==> config.mk <==
export PLATFORM = ihp-sg13g2
export DESIGN_NAME = alu_arbiter_flat
export DESIGN_NICKNAME = d
export VERILOG_FILES = /design/src/rtl/alu_arbiter_if.sv /design/src/rtl/alu_arbiter.sv /design/src/flat_wrapper.sv
export SDC_FILE = /design/constraint.sdc
export NUM_CORES = 1
export LEC_CHECK = 0
export BUFFER_PORTS_ARGS = -buffer_cell sg13g2_buf_2
export CAP_MARGIN = 20
export CORE_ASPECT_RATIO = 1.2
export CORE_UTILIZATION = 43
export CTS_CLUSTER_DIAMETER = 150
export DETAILED_ROUTE_END_ITERATION = 10
export PLACE_DENSITY_LB_ADDON = 0.25
export SYNTH_ARGS = -nofsm -noshare
export SYNTH_HDL_FRONTEND = slang
export SYNTH_SLANG_ARGS = --single-unit
==> constraint.sdc <==
create_clock -name clk -period 1.1 [get_ports clk]
set_input_delay 0.055 -clock clk [delete_from_list [all_inputs] [get_ports clk]]
set_output_delay 0.055 -clock clk [all_outputs]
set_load 0.01 [all_outputs]
==> src/rtl/alu_arbiter_if.sv <==
`default_nettype none
// ============================================================================
// Module   : alu_arbiter_if
// Purpose  : Bus bundle between two requesters, the arbiter and a shared ALU.
//            The slave modport is the arbiter's view. The master modport is
//            the environment's view: both requesters plus the ALU.
// Revision : 1.0 - initial release
// ============================================================================
interface alu_arbiter_if #(
  parameter int DATA_W = 32
);
  // Requester 0 request channel
  logic              req0_valid;
  logic              req0_ready;
  logic [DATA_W-1:0] req0_src_a;
  logic [DATA_W-1:0] req0_src_b;
  logic [3:0]        req0_op;
  // Requester 1 request channel
  logic              req1_valid;
  logic              req1_ready;
  logic [DATA_W-1:0] req1_src_a;
  logic [DATA_W-1:0] req1_src_b;
  logic [3:0]        req1_op;
  // Response channel (payload shared by both responders)
  logic              resp0_valid;
  logic              resp0_ready;
  logic              resp1_valid;
  logic              resp1_ready;
  logic [DATA_W-1:0] resp_result;
  logic              resp_zero;
  logic              resp_err;
  // Shared ALU connection
  logic [DATA_W-1:0] alu_src_a;
  logic [DATA_W-1:0] alu_src_b;
  logic [3:0]        alu_control;
  logic [DATA_W-1:0] alu_result;
  logic              alu_zero;

  modport slave (
    input  req0_valid, req0_src_a, req0_src_b, req0_op,
    input  req1_valid, req1_src_a, req1_src_b, req1_op,
    output req0_ready, req1_ready,
    output resp0_valid, resp1_valid, resp_result, resp_zero, resp_err,
    input  resp0_ready, resp1_ready,
    output alu_src_a, alu_src_b, alu_control,
    input  alu_result, alu_zero
  );

  modport master (
    output req0_valid, req0_src_a, req0_src_b, req0_op,
    output req1_valid, req1_src_a, req1_src_b, req1_op,
    input  req0_ready, req1_ready,
    input  resp0_valid, resp1_valid, resp_result, resp_zero, resp_err,
    output resp0_ready, resp1_ready,
    input  alu_src_a, alu_src_b, alu_control,
    output alu_result, alu_zero
  );
endinterface
`default_nettype wire

==> src/rtl/alu_arbiter.sv <==
`default_nettype none
// ============================================================================
// Module   : alu_arbiter
// Purpose  : Round-robin arbiter sharing one combinational ALU between two
//            requesters. One operation in flight: IDLE -> EXEC -> RESP.
// Revision : 1.0 - initial release
// ============================================================================
module alu_arbiter #(
  parameter int         DATA_W = 32,
  parameter logic [3:0] MAX_OP = 4'b1000
) (
  input  wire logic     clk,
  input  wire logic     rst_n,
  alu_arbiter_if.slave  bus
);

  typedef enum logic [1:0] {
    S_IDLE = 2'd0,
    S_EXEC = 2'd1,
    S_RESP = 2'd2
  } state_t;

  state_t            state_q, state_d;
  logic              prio_q,  prio_d;   // requester favoured on contention
  logic              gnt_q,   gnt_d;    // requester currently being served
  logic [DATA_W-1:0] a_q,     a_d;
  logic [DATA_W-1:0] b_q,     b_d;
  logic [3:0]        op_q,    op_d;
  logic [DATA_W-1:0] res_q,   res_d;
  logic              zero_q,  zero_d;
  logic              err_q,   err_d;

  logic              gsel;
  logic              rdy0, rdy1, rv0, rv1;

  // State and datapath registers; reset discards any in-flight operation.
  always_ff @(posedge clk or negedge rst_n) begin
    if (!rst_n) begin
      state_q <= S_IDLE;
      prio_q  <= 1'b0;
      gnt_q   <= 1'b0;
      a_q     <= '0;
      b_q     <= '0;
      op_q    <= '0;
      res_q   <= '0;
      zero_q  <= 1'b0;
      err_q   <= 1'b0;
    end else begin
      state_q <= state_d;
      prio_q  <= prio_d;
      gnt_q   <= gnt_d;
      a_q     <= a_d;
      b_q     <= b_d;
      op_q    <= op_d;
      res_q   <= res_d;
      zero_q  <= zero_d;
      err_q   <= err_d;
    end
  end

  // Next-state, grant selection, result capture and handshake outputs.
  always_comb begin
    state_d = state_q;
    prio_d  = prio_q;
    gnt_d   = gnt_q;
    a_d     = a_q;
    b_d     = b_q;
    op_d    = op_q;
    res_d   = res_q;
    zero_d  = zero_q;
    err_d   = err_q;
    gsel    = 1'b0;
    rdy0    = 1'b0;
    rdy1    = 1'b0;
    rv0     = 1'b0;
    rv1     = 1'b0;

    case (state_q)
      S_IDLE: begin
        // Contention resolved by prio_q, otherwise the lone valid requester.
        if (bus.req0_valid && bus.req1_valid) gsel = prio_q;
        else                                  gsel = bus.req1_valid;
        if (bus.req0_valid || bus.req1_valid) begin
          rdy0    = ~gsel;
          rdy1    = gsel;
          gnt_d   = gsel;
          a_d     = gsel ? bus.req1_src_a : bus.req0_src_a;
          b_d     = gsel ? bus.req1_src_b : bus.req0_src_b;
          op_d    = gsel ? bus.req1_op    : bus.req0_op;
          state_d = S_EXEC;
        end
      end
      S_EXEC: begin
        // Illegal codes complete normally with a forced zero result.
        if (op_q > MAX_OP) begin
          res_d  = '0;
          zero_d = 1'b1;
          err_d  = 1'b1;
        end else begin
          res_d  = bus.alu_result;
          zero_d = bus.alu_zero;
          err_d  = 1'b0;
        end
        state_d = S_RESP;
      end
      S_RESP: begin
        rv0 = ~gnt_q;
        rv1 = gnt_q;
        if (gnt_q ? bus.resp1_ready : bus.resp0_ready) begin
          prio_d  = ~gnt_q;
          state_d = S_IDLE;
        end
      end
      default: state_d = S_IDLE;
    endcase
  end

  assign bus.req0_ready  = rdy0;
  assign bus.req1_ready  = rdy1;
  assign bus.resp0_valid = rv0;
  assign bus.resp1_valid = rv1;
  assign bus.resp_result = res_q;
  assign bus.resp_zero   = zero_q;
  assign bus.resp_err    = err_q;
  // ALU inputs come only from registers so they never follow request inputs.
  assign bus.alu_src_a   = a_q;
  assign bus.alu_src_b   = b_q;
  assign bus.alu_control = op_q;

endmodule
`default_nettype wire
==> src/flat_wrapper.sv <==
// flat-port wrapper written by rule: the top's interface ports become plain ports
module alu_arbiter_flat 
#(
  parameter int         DATA_W = 32,
  parameter logic [3:0] MAX_OP = 4'b1000
)
  (clk, rst_n, bus_req0_valid, bus_req0_src_a, bus_req0_src_b, bus_req0_op, bus_req1_valid, bus_req1_src_a, bus_req1_src_b, bus_req1_op, bus_req0_ready, bus_req1_ready, bus_resp0_valid, bus_resp1_valid, bus_resp_result, bus_resp_zero, bus_resp_err, bus_resp0_ready, bus_resp1_ready, bus_alu_src_a, bus_alu_src_b, bus_alu_control, bus_alu_result, bus_alu_zero);
  alu_arbiter_if #(.DATA_W(DATA_W)) bus_i ();
  input  wire logic clk;
  input  wire logic rst_n;
  input wire logic [$bits(bus_i.req0_valid)-1:0] bus_req0_valid;
  input wire logic [$bits(bus_i.req0_src_a)-1:0] bus_req0_src_a;
  input wire logic [$bits(bus_i.req0_src_b)-1:0] bus_req0_src_b;
  input wire logic [$bits(bus_i.req0_op)-1:0] bus_req0_op;
  input wire logic [$bits(bus_i.req1_valid)-1:0] bus_req1_valid;
  input wire logic [$bits(bus_i.req1_src_a)-1:0] bus_req1_src_a;
  input wire logic [$bits(bus_i.req1_src_b)-1:0] bus_req1_src_b;
  input wire logic [$bits(bus_i.req1_op)-1:0] bus_req1_op;
  output wire logic [$bits(bus_i.req0_ready)-1:0] bus_req0_ready;
  output wire logic [$bits(bus_i.req1_ready)-1:0] bus_req1_ready;
  output wire logic [$bits(bus_i.resp0_valid)-1:0] bus_resp0_valid;
  output wire logic [$bits(bus_i.resp1_valid)-1:0] bus_resp1_valid;
  output wire logic [$bits(bus_i.resp_result)-1:0] bus_resp_result;
  output wire logic [$bits(bus_i.resp_zero)-1:0] bus_resp_zero;
  output wire logic [$bits(bus_i.resp_err)-1:0] bus_resp_err;
  input wire logic [$bits(bus_i.resp0_ready)-1:0] bus_resp0_ready;
  input wire logic [$bits(bus_i.resp1_ready)-1:0] bus_resp1_ready;
  output wire logic [$bits(bus_i.alu_src_a)-1:0] bus_alu_src_a;
  output wire logic [$bits(bus_i.alu_src_b)-1:0] bus_alu_src_b;
  output wire logic [$bits(bus_i.alu_control)-1:0] bus_alu_control;
  input wire logic [$bits(bus_i.alu_result)-1:0] bus_alu_result;
  input wire logic [$bits(bus_i.alu_zero)-1:0] bus_alu_zero;
  assign bus_i.req0_valid = bus_req0_valid;
  assign bus_i.req0_src_a = bus_req0_src_a;
  assign bus_i.req0_src_b = bus_req0_src_b;
  assign bus_i.req0_op = bus_req0_op;
  assign bus_i.req1_valid = bus_req1_valid;
  assign bus_i.req1_src_a = bus_req1_src_a;
  assign bus_i.req1_src_b = bus_req1_src_b;
  assign bus_i.req1_op = bus_req1_op;
  assign bus_req0_ready = bus_i.req0_ready;
  assign bus_req1_ready = bus_i.req1_ready;
  assign bus_resp0_valid = bus_i.resp0_valid;
  assign bus_resp1_valid = bus_i.resp1_valid;
  assign bus_resp_result = bus_i.resp_result;
  assign bus_resp_zero = bus_i.resp_zero;
  assign bus_resp_err = bus_i.resp_err;
  assign bus_i.resp0_ready = bus_resp0_ready;
  assign bus_i.resp1_ready = bus_resp1_ready;
  assign bus_alu_src_a = bus_i.alu_src_a;
  assign bus_alu_src_b = bus_i.alu_src_b;
  assign bus_alu_control = bus_i.alu_control;
  assign bus_i.alu_result = bus_alu_result;
  assign bus_i.alu_zero = bus_alu_zero;
  alu_arbiter #(.DATA_W(DATA_W), .MAX_OP(MAX_OP)) u_core (.clk(clk), .rst_n(rst_n), .bus(bus_i));
endmodule
==> ihp-sg13g2_excerpts/config.mk <==
# Excerpt of ihp-sg13g2/config.mk
# The design's config.mk overrides what is set with ?=.
export DONT_USE_CELLS += \
sg13g2_lgcp_1 \
sg13g2_sighold \
sg13g2_slgcp_1 \
sg13g2_dfrbp_2
export IO_PLACER_V ?= Metal2
export IO_PLACER_H ?= Metal3
export MIN_ROUTING_LAYER    ?= Metal2
export MAX_ROUTING_LAYER    ?= Metal5
==> ihp-sg13g2_excerpts/tech.lef <==
# Excerpt of ihp-sg13g2/lef/sg13g2_tech.lef
LAYER Metal2
  TYPE ROUTING ;
  DIRECTION VERTICAL ;
  PITCH 0.48 ;
  WIDTH 0.20 ;
END Metal2
LAYER Metal3
  TYPE ROUTING ;
  DIRECTION HORIZONTAL ;
  PITCH 0.42 ;
  WIDTH 0.20 ;
END Metal3
LAYER Metal4
  TYPE ROUTING ;
  DIRECTION VERTICAL ;
  PITCH 0.48 ;
  WIDTH 0.20 ;
END Metal4
LAYER Metal5
  TYPE ROUTING ;
  DIRECTION HORIZONTAL ;
  PITCH 0.42 ;
  WIDTH 0.20 ;
END Metal5
# Excerpt of ihp-sg13g2/lef/sg13g2_stdcell.lef
SITE CoreSite
  CLASS CORE ;
  SIZE 0.48 BY 3.78 ;
END CoreSite
==> ihp-sg13g2_excerpts/setRC.tcl <==
# Excerpt of ihp-sg13g2/setRC.tcl
# kohm/um and pF/um, for estimates until the routed wires are extracted.
set_layer_rc -layer Metal2 -resistance 2.53519E-03 -capacitance 1.69121E-04
set_layer_rc -layer Metal3 -resistance 1.54329E-03 -capacitance 1.82832E-04
set_layer_rc -layer Metal4 -resistance 6.31424E-04 -capacitance 1.66454E-04
set_layer_rc -layer Metal5 -resistance 6.84051E-04 -capacitance 8.57431E-05
set_wire_rc -signal -resistance 2.07259E-03 -capacitance 1.73072E-04
set_wire_rc -clock -resistance 2.48603E-03 -capacitance 1.44812E-04
==> ihp-sg13g2_excerpts/cells.lib <==
/* Excerpt of the cell library that the flow read, with its values unchanged. It holds, for a
   selection of cell families, the type with the most total area after synthesis (run 1). Some cells
   of the worst setup path after layout (run 1) are included. Delay tables are given for some arcs
   of that path. Everything else is left out. */
/* ihp-sg13g2/lib/sg13g2_stdcell_typ_1p20V_25C.lib */
library (sg13g2_stdcell_typ_1p20V_25C) {
  delay_model : table_lookup;
  capacitive_load_unit (1,pf);
  leakage_power_unit : "1pW";
  time_unit : "1ns";
  voltage_unit : "1V";
  nom_temperature : 25;
  nom_voltage : 1.2;
  operating_conditions (sg13g2_stdcell_typ_1p20V_25C) {
    process : 1;
    temperature : 25;
    voltage : 1.2;
  }
  lu_table_template (TIMING_DELAY_7x7ds1) {
    variable_1 : input_net_transition;
    variable_2 : total_output_net_capacitance;
  }
  cell (sg13g2_a22oi_1) {
    area : 10.8486;
    cell_leakage_power : 138.865;
    pin (Y) {
      direction : "output";
      function : "!((A1*A2)+(B1*B2))";
      max_capacitance : 0.3;
    }
    pin (A1) {
      direction : "input";
      capacitance : 0.00310361;
    }
    pin (A2) {
      direction : "input";
      capacitance : 0.00309569;
    }
    pin (B1) {
      direction : "input";
      capacitance : 0.00303787;
    }
    pin (B2) {
      direction : "input";
      capacitance : 0.00301539;
    }
  }
  cell (sg13g2_buf_2) {
    area : 9.072;
    pin (X) {
      direction : "output";
      function : "A";
      max_capacitance : 0.6;
      timing () {
        related_pin : "A";
        timing_sense : positive_unate;
        timing_type : combinational;
        cell_fall (TIMING_DELAY_7x7ds1) {
          index_1 ("0.0186, 0.0966, 0.174, 0.3294, 0.6408, 1.263, 2.5074");
          index_2 ("0.001, 0.0468, 0.078, 0.1296, 0.216, 0.36, 0.6");
          values ( \
            "0.0610477, 0.122568, 0.157706, 0.215185, 0.311077, 0.470558, 0.736255", \
            "0.0973287, 0.160149, 0.195372, 0.252816, 0.348678, 0.508213, 0.773823", \
            "0.121182, 0.185907, 0.221283, 0.278717, 0.374545, 0.533945, 0.799671", \
            "0.154834, 0.224317, 0.259635, 0.317004, 0.4127, 0.572011, 0.837483", \
            "0.200369, 0.278554, 0.314848, 0.371552, 0.466412, 0.625818, 0.890958", \
            "0.25536, 0.348347, 0.386094, 0.442896, 0.537948, 0.696205, 0.961124", \
            "0.323575, 0.436744, 0.478766, 0.539276, 0.635419, 0.794093, 1.05872" \
          );
        }
      }
    }
    pin (A) {
      direction : "input";
      capacitance : 0.00261926;
    }
  }
  cell (sg13g2_dfrbpq_1) {
    area : 48.9888;
    cell_leakage_power : 510.516;
    pin (Q) {
      direction : "output";
      function : "IQ";
      max_capacitance : 0.3;
    }
    pin (CLK) {
      direction : "input";
      capacitance : 0.00276968;
    }
    pin (D) {
      direction : "input";
      capacitance : 0.00141962;
    }
    pin (RESET_B) {
      direction : "input";
      capacitance : 0.00508666;
    }
    ff (IQ,IQN) {
      clear : "RESET_B'";
      clocked_on : "CLK";
      next_state : "D";
    }
  }
  cell (sg13g2_dfrbpq_2) {
    area : 50.8032;
    pin (Q) {
      direction : "output";
      function : "IQ";
      max_capacitance : 0.6;
      timing () {
        related_pin : "CLK";
        timing_sense : non_unate;
        timing_type : rising_edge;
        cell_fall (TIMING_DELAY_7x7ds1) {
          index_1 ("0.0186, 0.0966, 0.174, 0.3294, 0.6408, 1.263, 2.5074");
          index_2 ("0.001, 0.0468, 0.078, 0.1296, 0.216, 0.36, 0.6");
          values ( \
            "0.166796, 0.229169, 0.264228, 0.321604, 0.417295, 0.576601, 0.841756", \
            "0.204373, 0.266674, 0.301771, 0.359087, 0.454836, 0.614001, 0.879566", \
            "0.229688, 0.291984, 0.327085, 0.384473, 0.480137, 0.639458, 0.904642", \
            "0.266348, 0.328652, 0.363775, 0.42114, 0.516847, 0.676008, 0.941281", \
            "0.317347, 0.379652, 0.414753, 0.472102, 0.567793, 0.727, 0.992259", \
            "0.386113, 0.448498, 0.483598, 0.540978, 0.636648, 0.795895, 1.06114", \
            "0.47277, 0.535037, 0.570129, 0.627507, 0.723248, 0.882508, 1.14765" \
          );
        }
      }
    }
    pin (CLK) {
      direction : "input";
      capacitance : 0.00277906;
    }
    pin (D) {
      direction : "input";
      capacitance : 0.00142328;
    }
    pin (RESET_B) {
      direction : "input";
      capacitance : 0.00513072;
    }
    ff (IQ,IQN) {
      clear : "RESET_B'";
      clocked_on : "CLK";
      next_state : "D";
    }
  }
  cell (sg13g2_nand2_1) {
    area : 7.2576;
    cell_leakage_power : 81.2456;
    pin (Y) {
      direction : "output";
      function : "!(A*B)";
      max_capacitance : 0.3;
    }
    pin (A) {
      direction : "input";
      capacitance : 0.00288593;
    }
    pin (B) {
      direction : "input";
      capacitance : 0.00297812;
    }
  }
  cell (sg13g2_or2_1) {
    area : 9.072;
    pin (X) {
      direction : "output";
      function : "(A+B)";
      max_capacitance : 0.3;
      timing () {
        related_pin : "A";
        timing_sense : positive_unate;
        timing_type : combinational;
        cell_fall (TIMING_DELAY_7x7ds1) {
          index_1 ("0.0186, 0.0966, 0.174, 0.3294, 0.6408, 1.263, 2.5074");
          index_2 ("0.001, 0.0234, 0.039, 0.0648, 0.108, 0.18, 0.3");
          values ( \
            "0.0927283, 0.157376, 0.193404, 0.251186, 0.347438, 0.507274, 0.773598", \
            "0.122088, 0.187558, 0.223618, 0.281505, 0.377676, 0.537585, 0.803749", \
            "0.142595, 0.209748, 0.246085, 0.304107, 0.400403, 0.56034, 0.826462", \
            "0.172335, 0.242905, 0.279786, 0.338107, 0.434607, 0.594686, 0.861024", \
            "0.213307, 0.291009, 0.328787, 0.387454, 0.484162, 0.64445, 0.910705", \
            "0.26711, 0.357022, 0.396859, 0.456482, 0.553222, 0.713341, 0.979829", \
            "0.336375, 0.446058, 0.490839, 0.553883, 0.653295, 0.813734, 1.08136" \
          );
        }
      }
    }
    pin (A) {
      direction : "input";
      capacitance : 0.00246875;
    }
    pin (B) {
      direction : "input";
      capacitance : 0.00229712;
    }
  }
}
# The excerpt's cells in the synthesized netlist (run 1)
# synth_cells_by_type
cell_type	count	total_area_um2
dfrbpq_1	106	5192.8
a22oi_1	69	748.6
nand2_1	101	733.0
buf_2	12	108.9
or2_1	1	9.1
other types (16)	209	1872.5
all cells	498	8664.8

# Cell delays on the worst setup path of the routed design (run 1)
# Extracted parasitics: loads include the wires, and delays are computed at the effective capacitance, not at the whole load.
# layout_path_start
path_kind	register to register
launch_clock_arrival_ns	0.2899
# layout_path_arcs
cell_type	pins	edges	wire_delay_in_ns	in_slew_ns	load_pF	arc_delay_ns
dfrbpq_2	CLK->Q	rise->fall	0.0000	0.0286	0.0056	0.1779
or2_1	A->X	fall->fall	0.0000	0.0235	0.0097	0.1198
a21o_2	B1->X	fall->fall	0.0000	0.0461	0.0177	0.1560
buf_2	A->X	fall->fall	0.0000	0.0510	0.0289	0.1136
buf_4	A->X	fall->fall	0.0006	0.0566	0.0350	0.1040
buf_4	A->X	fall->fall	0.0010	0.0410	0.0406	0.1006
a22oi_1	B1->Y	fall->rise	0.0001	0.0448	0.0078	0.1079
nand2_1	B->Y	rise->fall	0.0001	0.1041	0.0074	0.0914
# layout_capture
arrival_time_ns	1.2631
t_required_ns	1.2650
slack_ns	0.0019

==> impl_results.md, run 1 <==
- Area delta synth->final: 79.7%
- Worst path most repeated cell: buf_4
- R2r worst-path depth: 7
- Startpoint Class: flip-flop
- Leak: 453 nW
- Tcrit/Tclk final: 99.8%
- CTS clk-pin slew, worst paths: 30 ps
- Worst Setup End Kind: flip-flop
- First-pass GRT wire length: 47,300 µm
- Library cells used by synthesis: 21
- Fin. Hold Viols: 0
- Initial Util: 44.4%
- Yosys warns: 1
- Layout cell share with drive strength beyond 1: 36.0%
- Fmax: 911 MHz
- Clock Skews: 3.49 ps
- Io pins: 281
- Syn_area_per_cell: 17.4 µm²
- Multi-input gate area: 0.00265 mm²
- Setup violators final: 0
- Number of max-cap violations: 0
- Seq cells post-synth: 106
- Clock network power share: 18.2%
- Worst hold-check path type: primary input to async pin
- Remaining DRCs: 0
- Largest net degree at the start of global routing: 17
- Router iterations before antenna repair: 7
- TAP cells: 0
- Failing checks: fanout limit
- Slew headroom: 91.4%
- Status: finished with violations
- CTS Buf Count: 17
- Critical Path RT: 1260 ps
- Max-fanout violation count: 1
- Int Power: 13.0 mW
- Reg area: 0.00520 mm²
- Peak supply drop: 14.0 mV
- Slew Limit Fails: 0
- Final HPWL DP: 19,800 µm
- Vias per cell: 6.08
- Least-Margin Pin Slew: 215 ps
- Placed cells: 823
- Longest Clk Path Bufs: 2
- Worst-Skew Late Latency: 290 ps
- Die Span Y: 191 µm
- Final nets: 1,200
- WP data arrival: 1260 ps
- CTS tree: built
- Pwr Density: 1150 mW/mm²
- Number of global-route vias before repair: 6,176
- Tot Pwr: 18.0 mW
- Fill cells: 614
- Seq/Total Area, Yosys: 59.9%
- Total grt overflow: 0
- Routability cong.: 0.595
- Ordered cell list for the critical path: or2_1, a21o_2, buf_2, buf_4, buf_4, a22oi_1, nand2_1
- Worst path slowest cell: dfrbpq_2
- Via count: 6,260
- Ant diodes: 0
- Cell Area, Synth: 0.00867 mm²
- Row count: 40
- Routed len/inst: 31.8 µm
- CP Max Fanout: 8
- Die W: 165 µm
- Htree depth: 4
- Initial antenna violation count: 0
- Crit path time final: 1100 ps
- Final WL: 32,700 µm
- Share of power burned in registers: 46.6%
- Clock Sinks: 106
- Setup TNS: 0 ps
- Total track usage: 13.6%
- Worst path max stage delay: 180 ps
- Syn nets: 673
- Antenna Violating Nets Remaining: 0
- Cell count after synthesis: 498
- Switching share of power: 27.5%
- Die area: 0.0314 mm²
- RSZ-0062 raised after global routing: yes
- CP Class: flip-flop to flip-flop
- IO Port Bufs: 280
- DR iter-0 viols: 491
- Core Region: 0.0195 mm²
- Comb pwr share: 35.2%
- CTS root buf: buf_8
- Switching power: 4.94 mW
- Number of cells in the finished layout apart from fillers: 1,029
-- worst max-delay path, delay by kind of cell (launching register included) --
family	cells	cell delay, ps
and+or+nand+nor	2	210
buffers and inverters	3	310
DFF	1	180
AOI/OAI and AO/OA	2	270
-- state kept, by name (all words and copies together), names as in the netlist --
name                    flops
u_core.bus.alu_src_a       32
u_core.bus.alu_src_b       32
u_core.bus.resp_result     32
u_core.bus.alu_control      4
u_core.state_q              2
u_core.bus.resp_err         1
u_core.bus.resp_zero        1
u_core.gnt_q                1
u_core.prio_q               1
-- power groups by stage --
stage | logic (mW) | clock network (mW) | registers, mW
floorplan | 2.40 | 0 | 8.53
global placement | 5.02 | 0 | 8.32
detailed placement | 5.14 | 0 | 8.33
CTS | 5.69 | 3.32 | 8.31
global route | 6.78 | 3.45 | 8.50
finish | 6.32 | 3.28 | 8.37
-- final timing paths --
kind                                            start                         end  slack [ps]
max                                 u_core.state_q[0]     u_core.bus.alu_src_b[9]           2
min                                             rst_n    u_core.bus.alu_src_b[10]          40
max reg2reg                         u_core.state_q[0]     u_core.bus.alu_src_b[9]           2
min reg2reg                u_core.bus.resp_result[24]  u_core.bus.resp_result[24]         290
max in group asynchronous                       rst_n   u_core.bus.alu_control[2]         730
min in group clk                      bus_resp1_ready               u_core.prio_q          50
-- logic make-up after synthesis --
logic type	Yosys count	share of synthesized area (%)
AOI/OAI and AO/OA	131	15.2
DFF	106	59.9
and+or+nand+nor	163	15.0
buffers and inverters	98	9.88
-- synthesized netlist by cell type --
cell type,n,area [µm²]
a21o_1,2,25.4
a21oi_1,24,218
a22oi_1,69,749
and2_1,1,9.07
buf_1,8,58.1
buf_2,12,109
buf_4,9,131
buf_8,10,236
dfrbpq_1,106,5190
inv_1,58,316
inv_2,1,7.26
nand2_1,101,733
nand2b_1,5,45.4
nand3_1,46,417
nor2_1,5,36.3
nor2b_1,1,9.07
nor2b_2,1,12.7
nor3_1,1,9.07
nor3_2,1,16.3
o21ai_1,36,327
or2_1,1,9.07
-- routing by layer --
metal / up-vias / global-route usage (%) / wire length (µm)
Metal1: 2829 / - / -
Metal3: 472 / 18.3 / 12600
Metal2: 2953 / 35.3 / 16400
Metal4: 6 / 2.82 / 3760
Metal5: - / 0 / 31
-- placed cells by master (no fill, tap or decap), drive strengths merged --
cell type,instances
dfrbpq,106
nor3,2
a21o,2
a21oi,24
or2,1
o21ai,36
nand3,46
a22oi,69
nand2,101
inv,65
nor2,5
nor2b,2
and2,1
buf,394
dlygate4sd3,170
nand2b,5
-- final cells by class --
type                       count  area share [%]
timing repair buffer         547            42.5
sequential                   106            33.4
multi-input combinational    294            17.0
clock buffer                  17            4.81
inverter                      59            2.10
clock inverter                 6           0.210
-- stage by stage --
stage	util (%)	hold slack, ps	worst slack [ps]	instance area [µm²]
2_1_floorplan	-	152	206	8670
4_1_cts	78.4	16.0	-4.08	15300
6_report	79.8	35.8	1.92	15600
3_3_place_gp	59.5	219	68.8	11600
5_1_grt	79.8	27.2	-53.0	15600
3_5_place_dp	59.5	220	12.6	11600
-- what timing repair did --
action | CTS | global route
hold buffers | 170 | 0
pin swaps | 2 | 15
setup buffers | 5 | 8
endpoints found under the hold margin | 102 | 0
resized for setup | 17 | 36
setup endpoints to repair | 2 | 67
cloned | 0 | 0
Power figures use the tool's default switching activity.
==> run 2, diff against run 1 <==
- MAX_ROUTING_LAYER: default -> Metal4
==> impl_results.md, run 2 (synthesized netlist as in run 1, its figures left out) <==
- Hold WS: 39.6 ps (+3.83 ps)
- Setup violators final: 1 (+1)
- Global routing usage on Metal3: 18.3% (+0.023 points)
- Layout cell share with drive strength beyond 1: 35.8% (-0.13 points)
- Total track usage: 18.8% (+5.2 points)
- Fmax: 908 MHz (-0.32%)
- Leak: 453 nW (-0.12%)
- Slew Limit Fails: 0 (unchanged)
- Area delta synth->final: 79.7% (unchanged)
- Tot Pwr: 18.0 mW (+0.13%)
- Status: finished with violations
- Number of global-route vias before repair: 6,235 (+0.96%)
- Worst Setup Slack, final: -1.62 ps (-3.54 ps)
- Worst hold-check path type: primary input to async pin
- CTS Buf Count: 17 (unchanged)
- Antenna Violating Nets Remaining: 0 (unchanged)
- DR iter-0 viols: 486 (-1.0%)
- R2r endpoint: u_core.bus.alu_src_b[9]
- Io pins: 281 (unchanged)
- Via count: 6,199 (-0.97%)
- Largest net degree at the start of global routing: 17 (unchanged)
- Metal4 Use GR: 2.58% (-0.24 points)
- Peak supply drop: 14.1 mV (+0.83%)
- CTS root buf: buf_8
- TAP cells: 0 (unchanged)
- Htree depth: 4 (unchanged)
- Slew headroom: 91.6% (+0.20 points)
- Pwr Density: 1160 mW/mm² (+0.13%)
- Worst r2r src: u_core.state_q[0]
- CTS tree: built
- Reg2Reg Setup Slack: -2 ps (about the same)
- Fill cells: 615 (+0.16%)
- Metal2 Track Usage GR: 35.6% (+0.26 points)
- Remaining DRCs: 0 (unchanged)
- Final nets: 1,201 (+0.083%)
- Tcrit/Tclk final: 100% (+0.32 points)
- Core Region: 0.0195 mm² (unchanged)
- Initial antenna violation count: 0 (unchanged)
- Routability cong.: 0.749 (+26%)
- Least-Margin Pin Slew: 210 ps (-4.95 ps)
- Row count: 40 (unchanged)
- Die Span Y: 191 µm (unchanged)
- Die area: 0.0314 mm² (unchanged)
- Commonest cells after routing, fill and taps aside: buf_2 (302), dlygate4sd3_1 (170), dfrbpq_1 (103)
- Critical Path RT: 1270 ps (about the same)
- Ant diodes: 0 (unchanged)
- Clock Sinks: 106 (unchanged)
- Global route hottest layer: Metal2
- Longest Clk Path Bufs: 2 (unchanged)
- Number of max-cap violations: 0 (unchanged)
- Router iterations before antenna repair: 4 (-3)
- Fin. Hold Viols: 0 (unchanged)
- Vias per cell: 6.02 (-1.1%)
- Failing checks: fanout limit, setup timing
- Max-fanout violation count: 1 (unchanged)
- Final HPWL DP: 19,800 µm (unchanged)
- IO Port Bufs: 280 (unchanged)
- RSZ-0062 raised after global routing: yes
- Clock Skews: 3.61 ps (+0.112 ps)
- CTS clk-pin slew, worst paths: 30 ps (about the same)
- Routed len/inst: 31.9 µm (+0.33%)
- Startpoint Class: flip-flop
- R2r worst-path depth: 7 (unchanged)
- Die W: 165 µm (unchanged)
- Setup TNS: -1.62 ps (-1.62 ps)
- Setup WS pre-CTS: 12.6 ps (unchanged)
- Total grt overflow: 0 (unchanged)
- Most common cell after layout, fill and taps aside: buf_2
- Crit path time final: 1100 ps (+3.54 ps)
- CP Class: flip-flop to flip-flop
- Initial Util: 44.4% (unchanged)
- CP Max Fanout: 8 (unchanged)
- WP data arrival: 1270 ps (about the same)
- Final WL: 32,900 µm (+0.42%)
- First-pass GRT wire length: 47,400 µm (+0.26%)
- Worst-Skew Late Latency: 290 ps (about the same)
- Worst Setup End Kind: flip-flop
==> run 2: cell count changes in the layout (fill, tap and decap cells not counted) <==
cell      change
dfrbpq_2      +1
buf_2         -1
dfrbpq_1      -1
buf_4         -1
buf_1         +3
==> run 2: worst max-delay path by stage <==
stage,endpoint,start,cells past startpoint,slack (ps)
floorplan,u_core.bus.alu_src_b[4],u_core.state_q[1],8,210
global placement,u_core.bus.alu_src_a[26],u_core.state_q[1],6,70
detailed placement,u_core.bus.alu_src_b[1],u_core.state_q[1],6,10
CTS,u_core.bus.alu_src_b[9],u_core.state_q[0],7,-4
global route,bus_req0_ready,u_core.state_q[0],6,-50
finish,u_core.bus.alu_src_b[9],u_core.state_q[0],7,-2
==> run 2: worst max-delay path, stage by stage, from the launching register on <==
cell      delay, ps
dfrbpq_2        180
or2_1           120
a21o_2          150
buf_2           110
buf_4           110
buf_4           100
a22oi_1         110
nand2_1          90
==> run 2: layout make-up <==
cell class / count / area (µm²) / share of cell area (%)
clock inverters: 6 / 32.7 / 0.210
repair buffers: 548 / 6620 / 42.5
flip-flops and latches: 106 / 5200 / 33.4
clock buffers: 17 / 749 / 4.81
inverters: 59 / 327 / 2.10
multi-input cells: 294 / 2650 / 17.0
==> run 2: power breakdown <==
| group | internal (mW) | switching [mW] |
|---|---|---|
| registers | 7.68 | 0.684 |
| clock network | 2.19 | 1.10 |
| logic | 3.15 | 3.19 |
==> run 2: metal layers <==
layer   vias up  wire length, µm
Metal3      423            12600
Metal1     2828                -
Metal4        0             3340
Metal2     2948            16900
Metal5        -                0
==> run 2: repair_timing <==
item / 4_1_cts / 5_1_grt
gates cloned: 0 / 0
hold buffers: 170 / 0
resized for setup: 17 / 34
pin swaps: 2 / 13
setup buffers: 5 / 9
endpoints found under the hold margin: 102 / 0
endpoints found under the setup margin: 2 / 67
==> run 2: through the flow <==
stage               util [%]  cells  cell area, µm²
finish                  79.8   1030           15600
global route            79.8   1030           15600
CTS                     78.4   1021           15300
detailed placement      59.5    823           11600
global placement        59.5    823           11600
floorplan                  -    498            8670
==> run 3, diff against run 2 <==
- CORE_UTILIZATION: 43 -> 42
- GPL_TIMING_DRIVEN: default -> 0
- clock period: 1.1 -> 0.9 ns (I/O delays scaled with it)
==> impl_results.md, run 3 (synthesized netlist as in run 1, its figures left out) <==
- Routed len/inst: 33.1 µm (+3.7%)
- Status: finished with violations
- Hold WS: 164 ps (+124 ps)
- Slew headroom: 89.0% (-2.6 points)
- Die area: 0.0320 mm² (+1.9%)
- Final HPWL DP: 21,400 µm (+8.0%)
- Final WL: 35,300 µm (+7.2%)
- Number of cells in the finished layout apart from fillers: 1,065 (+3.4%)
- Die Span Y: 192 µm (+0.97%)
- Tcrit/Tclk final: 136% (+36 points)
- Setup violators final: 108 (+107)
- Failing checks: fanout limit, setup timing
- TAP cells: 0 (unchanged)
- Worst-Skew Late Latency: 300 ps (about the same)
- Area delta synth->final: 97.9%
- Worst Setup End Kind: flip-flop
- Final nets: 1,236 (+2.9%)
- Largest net degree at the start of global routing: 17 (unchanged)
- CP Class: flip-flop to flip-flop
- Longest Clk Path Bufs: 2 (unchanged)
- Antenna Violating Nets Remaining: 0 (unchanged)
- Clock Sinks: 106 (unchanged)
- Router iterations before antenna repair: 6 (+2)
- Core Region: 0.0202 mm² (+3.6%)
- Io pins: 281 (unchanged)
- Commonest cells after routing, fill and taps aside: buf_2 (306), dlygate4sd3_1 (171), nand2_1 (101), dfrbpq_1 (101), a22oi_1 (69)
- Routability cong.: 0.762 (+1.8%)
- Number of global-route vias before repair: 6,478 (+3.9%)
- Least-Margin Pin Slew: 277 ps (+66.2 ps)
- CTS root buf: buf_8
- Total grt overflow: 0 (unchanged)
- Initial Util: 42.8% (-1.6 points)
- CTS tree: built
- Reg2Reg Setup Slack: -320 ps (-320 ps)
- IO Port Bufs: 280 (unchanged)
- Max-fanout violation count: 1 (unchanged)
- Worst Setup Slack, final: -322 ps (-321 ps)
- WP data arrival: 1380 ps (+110 ps)
- RSZ-0062 raised after global routing: yes
- CTS Buf Count: 17 (unchanged)
- Leak: 435 nW (-4.0%)
- CP Max Fanout: 8 (unchanged)
- Fill cells: 587 (-4.6%)
- CTS clk-pin slew, worst paths: 30 ps (about the same)
- First-pass GRT wire length: 51,200 µm (+8.1%)
- Final core occ: 84.8% (+5.0 points)
- Crit path time final: 1220 ps (+121 ps)
- Fin. Hold Viols: 0 (unchanged)
- Via count: 6,266 (+1.1%)
- Vias per cell: 5.88 (-2.2%)
- Peak supply drop: 42.8 mV (+200%)
- Most common cell after layout, fill and taps aside: buf_2
- Total track usage: 20.4% (+1.7 points)
- Tot Pwr: 25.4 mW (+41%)
- Clock Skews: 9.22 ps (+5.62 ps)
- Slew Limit Fails: 0 (unchanged)
- Die W: 166 µm (+0.93%)
- Initial antenna violation count: 0 (unchanged)
- DR iter-0 viols: 483 (-0.62%)
- Critical Path RT: 1060 ps (-210 ps)
- Fmax: 818 MHz (-9.9%)
- Startpoint Class: flip-flop
- Remaining DRCs: 0 (unchanged)
- Ant diodes: 0 (unchanged)
- Layout cell share with drive strength beyond 1: 39.2% (+3.4 points)
- Number of max-cap violations: 0 (unchanged)
- Placed cells: 831 (+0.97%)
- Worst hold-check path type: primary input to flip-flop
- Row count: 41 (+2.5%)
- Htree depth: 4 (unchanged)
- Pwr Density: 1480 mW/mm² (+28%)
-- run 3: cell count changes in the layout (fill, tap and decap cells not counted), sizes merged --
cell and delta:
dlygate4sd3 +1, buf +34
-- run 3: power breakdown --
group | switching, mW | total (mW) | internal [mW]
Sequential | 0.789 | 10.2 | 9.39
Clock | 1.41 | 4.09 | 2.68
Combinational | 4.66 | 11.1 | 6.48
Total | 6.86 | 25.4 | 18.6
-- run 3: final timing paths --
| check | start | end | cells after the start |
|---|---|---|---|
| min in group asynchronous | rst_n | u_core.bus.alu_src_b[9] | 2 |
| min reg2reg | u_core.bus.resp_err | u_core.bus.resp_err | 2 |
| max | u_core.state_q[1] | u_core.bus.alu_src_b[11] | 10 |
| max in group asynchronous | rst_n | u_core.bus.alu_src_a[23] | 5 |
| max reg2reg | u_core.state_q[1] | u_core.bus.alu_src_b[11] | 10 |
| min | bus_req1_valid | u_core.bus.alu_src_a[1] | 5 |
-- run 3: area by class of cell --
type | count | area [µm²] | share of cell area (%)
Timing Repair Buffer | 552 | 7380 | 43.1
Multi-Input combinational cell | 294 | 2730 | 15.9
Buffer | 31 | 719 | 4.19
Clock inverter | 6 | 32.7 | 0.190
Sequential cell | 106 | 5200 | 30.3
Inverter | 59 | 334 | 1.95
Clock buffer | 17 | 749 | 4.37
-- run 3: through the flow --
step	instance area [µm²]	TNS (ps)	worst slack [ps]
floorplan	8670	0	5.74
global placement	11200	-77970	-695
detailed placement	11600	-50830	-634
CTS	16900	-18250	-348
global route	17100	-27940	-395
finish	17100	-21140	-322
-- run 3: repair_timing --
| action | CTS | global route |
|---|---|---|
| setup buffers | 37 | 17 |
| endpoints found under the hold margin | 103 | 0 |
| setup endpoints to repair | 112 | 117 |
| gates resized for setup | 182 | 39 |
| hold buffers | 171 | 0 |
| pin swaps | 82 | 31 |
-- run 3: critical path: stages (launching register included) --
cell	delay, ps
dfrbpq_2	180
or2_1	110
a21o_2	150
buf_8	80
buf_16	80
buf_8	70
buf_16	70
buf_16	70
buf_16	70
a22oi_1	90
nand2_1	100
-- run 3: routing by layer --
layer / wire (µm) / up-vias / track usage, %
Metal1: - / 2911 / -
Metal2: 18500 / 2986 / 39.7
Metal4: 3360 / 0 / 3.18
Metal5: 0 / - / -
Metal3: 13400 / 369 / 19.0
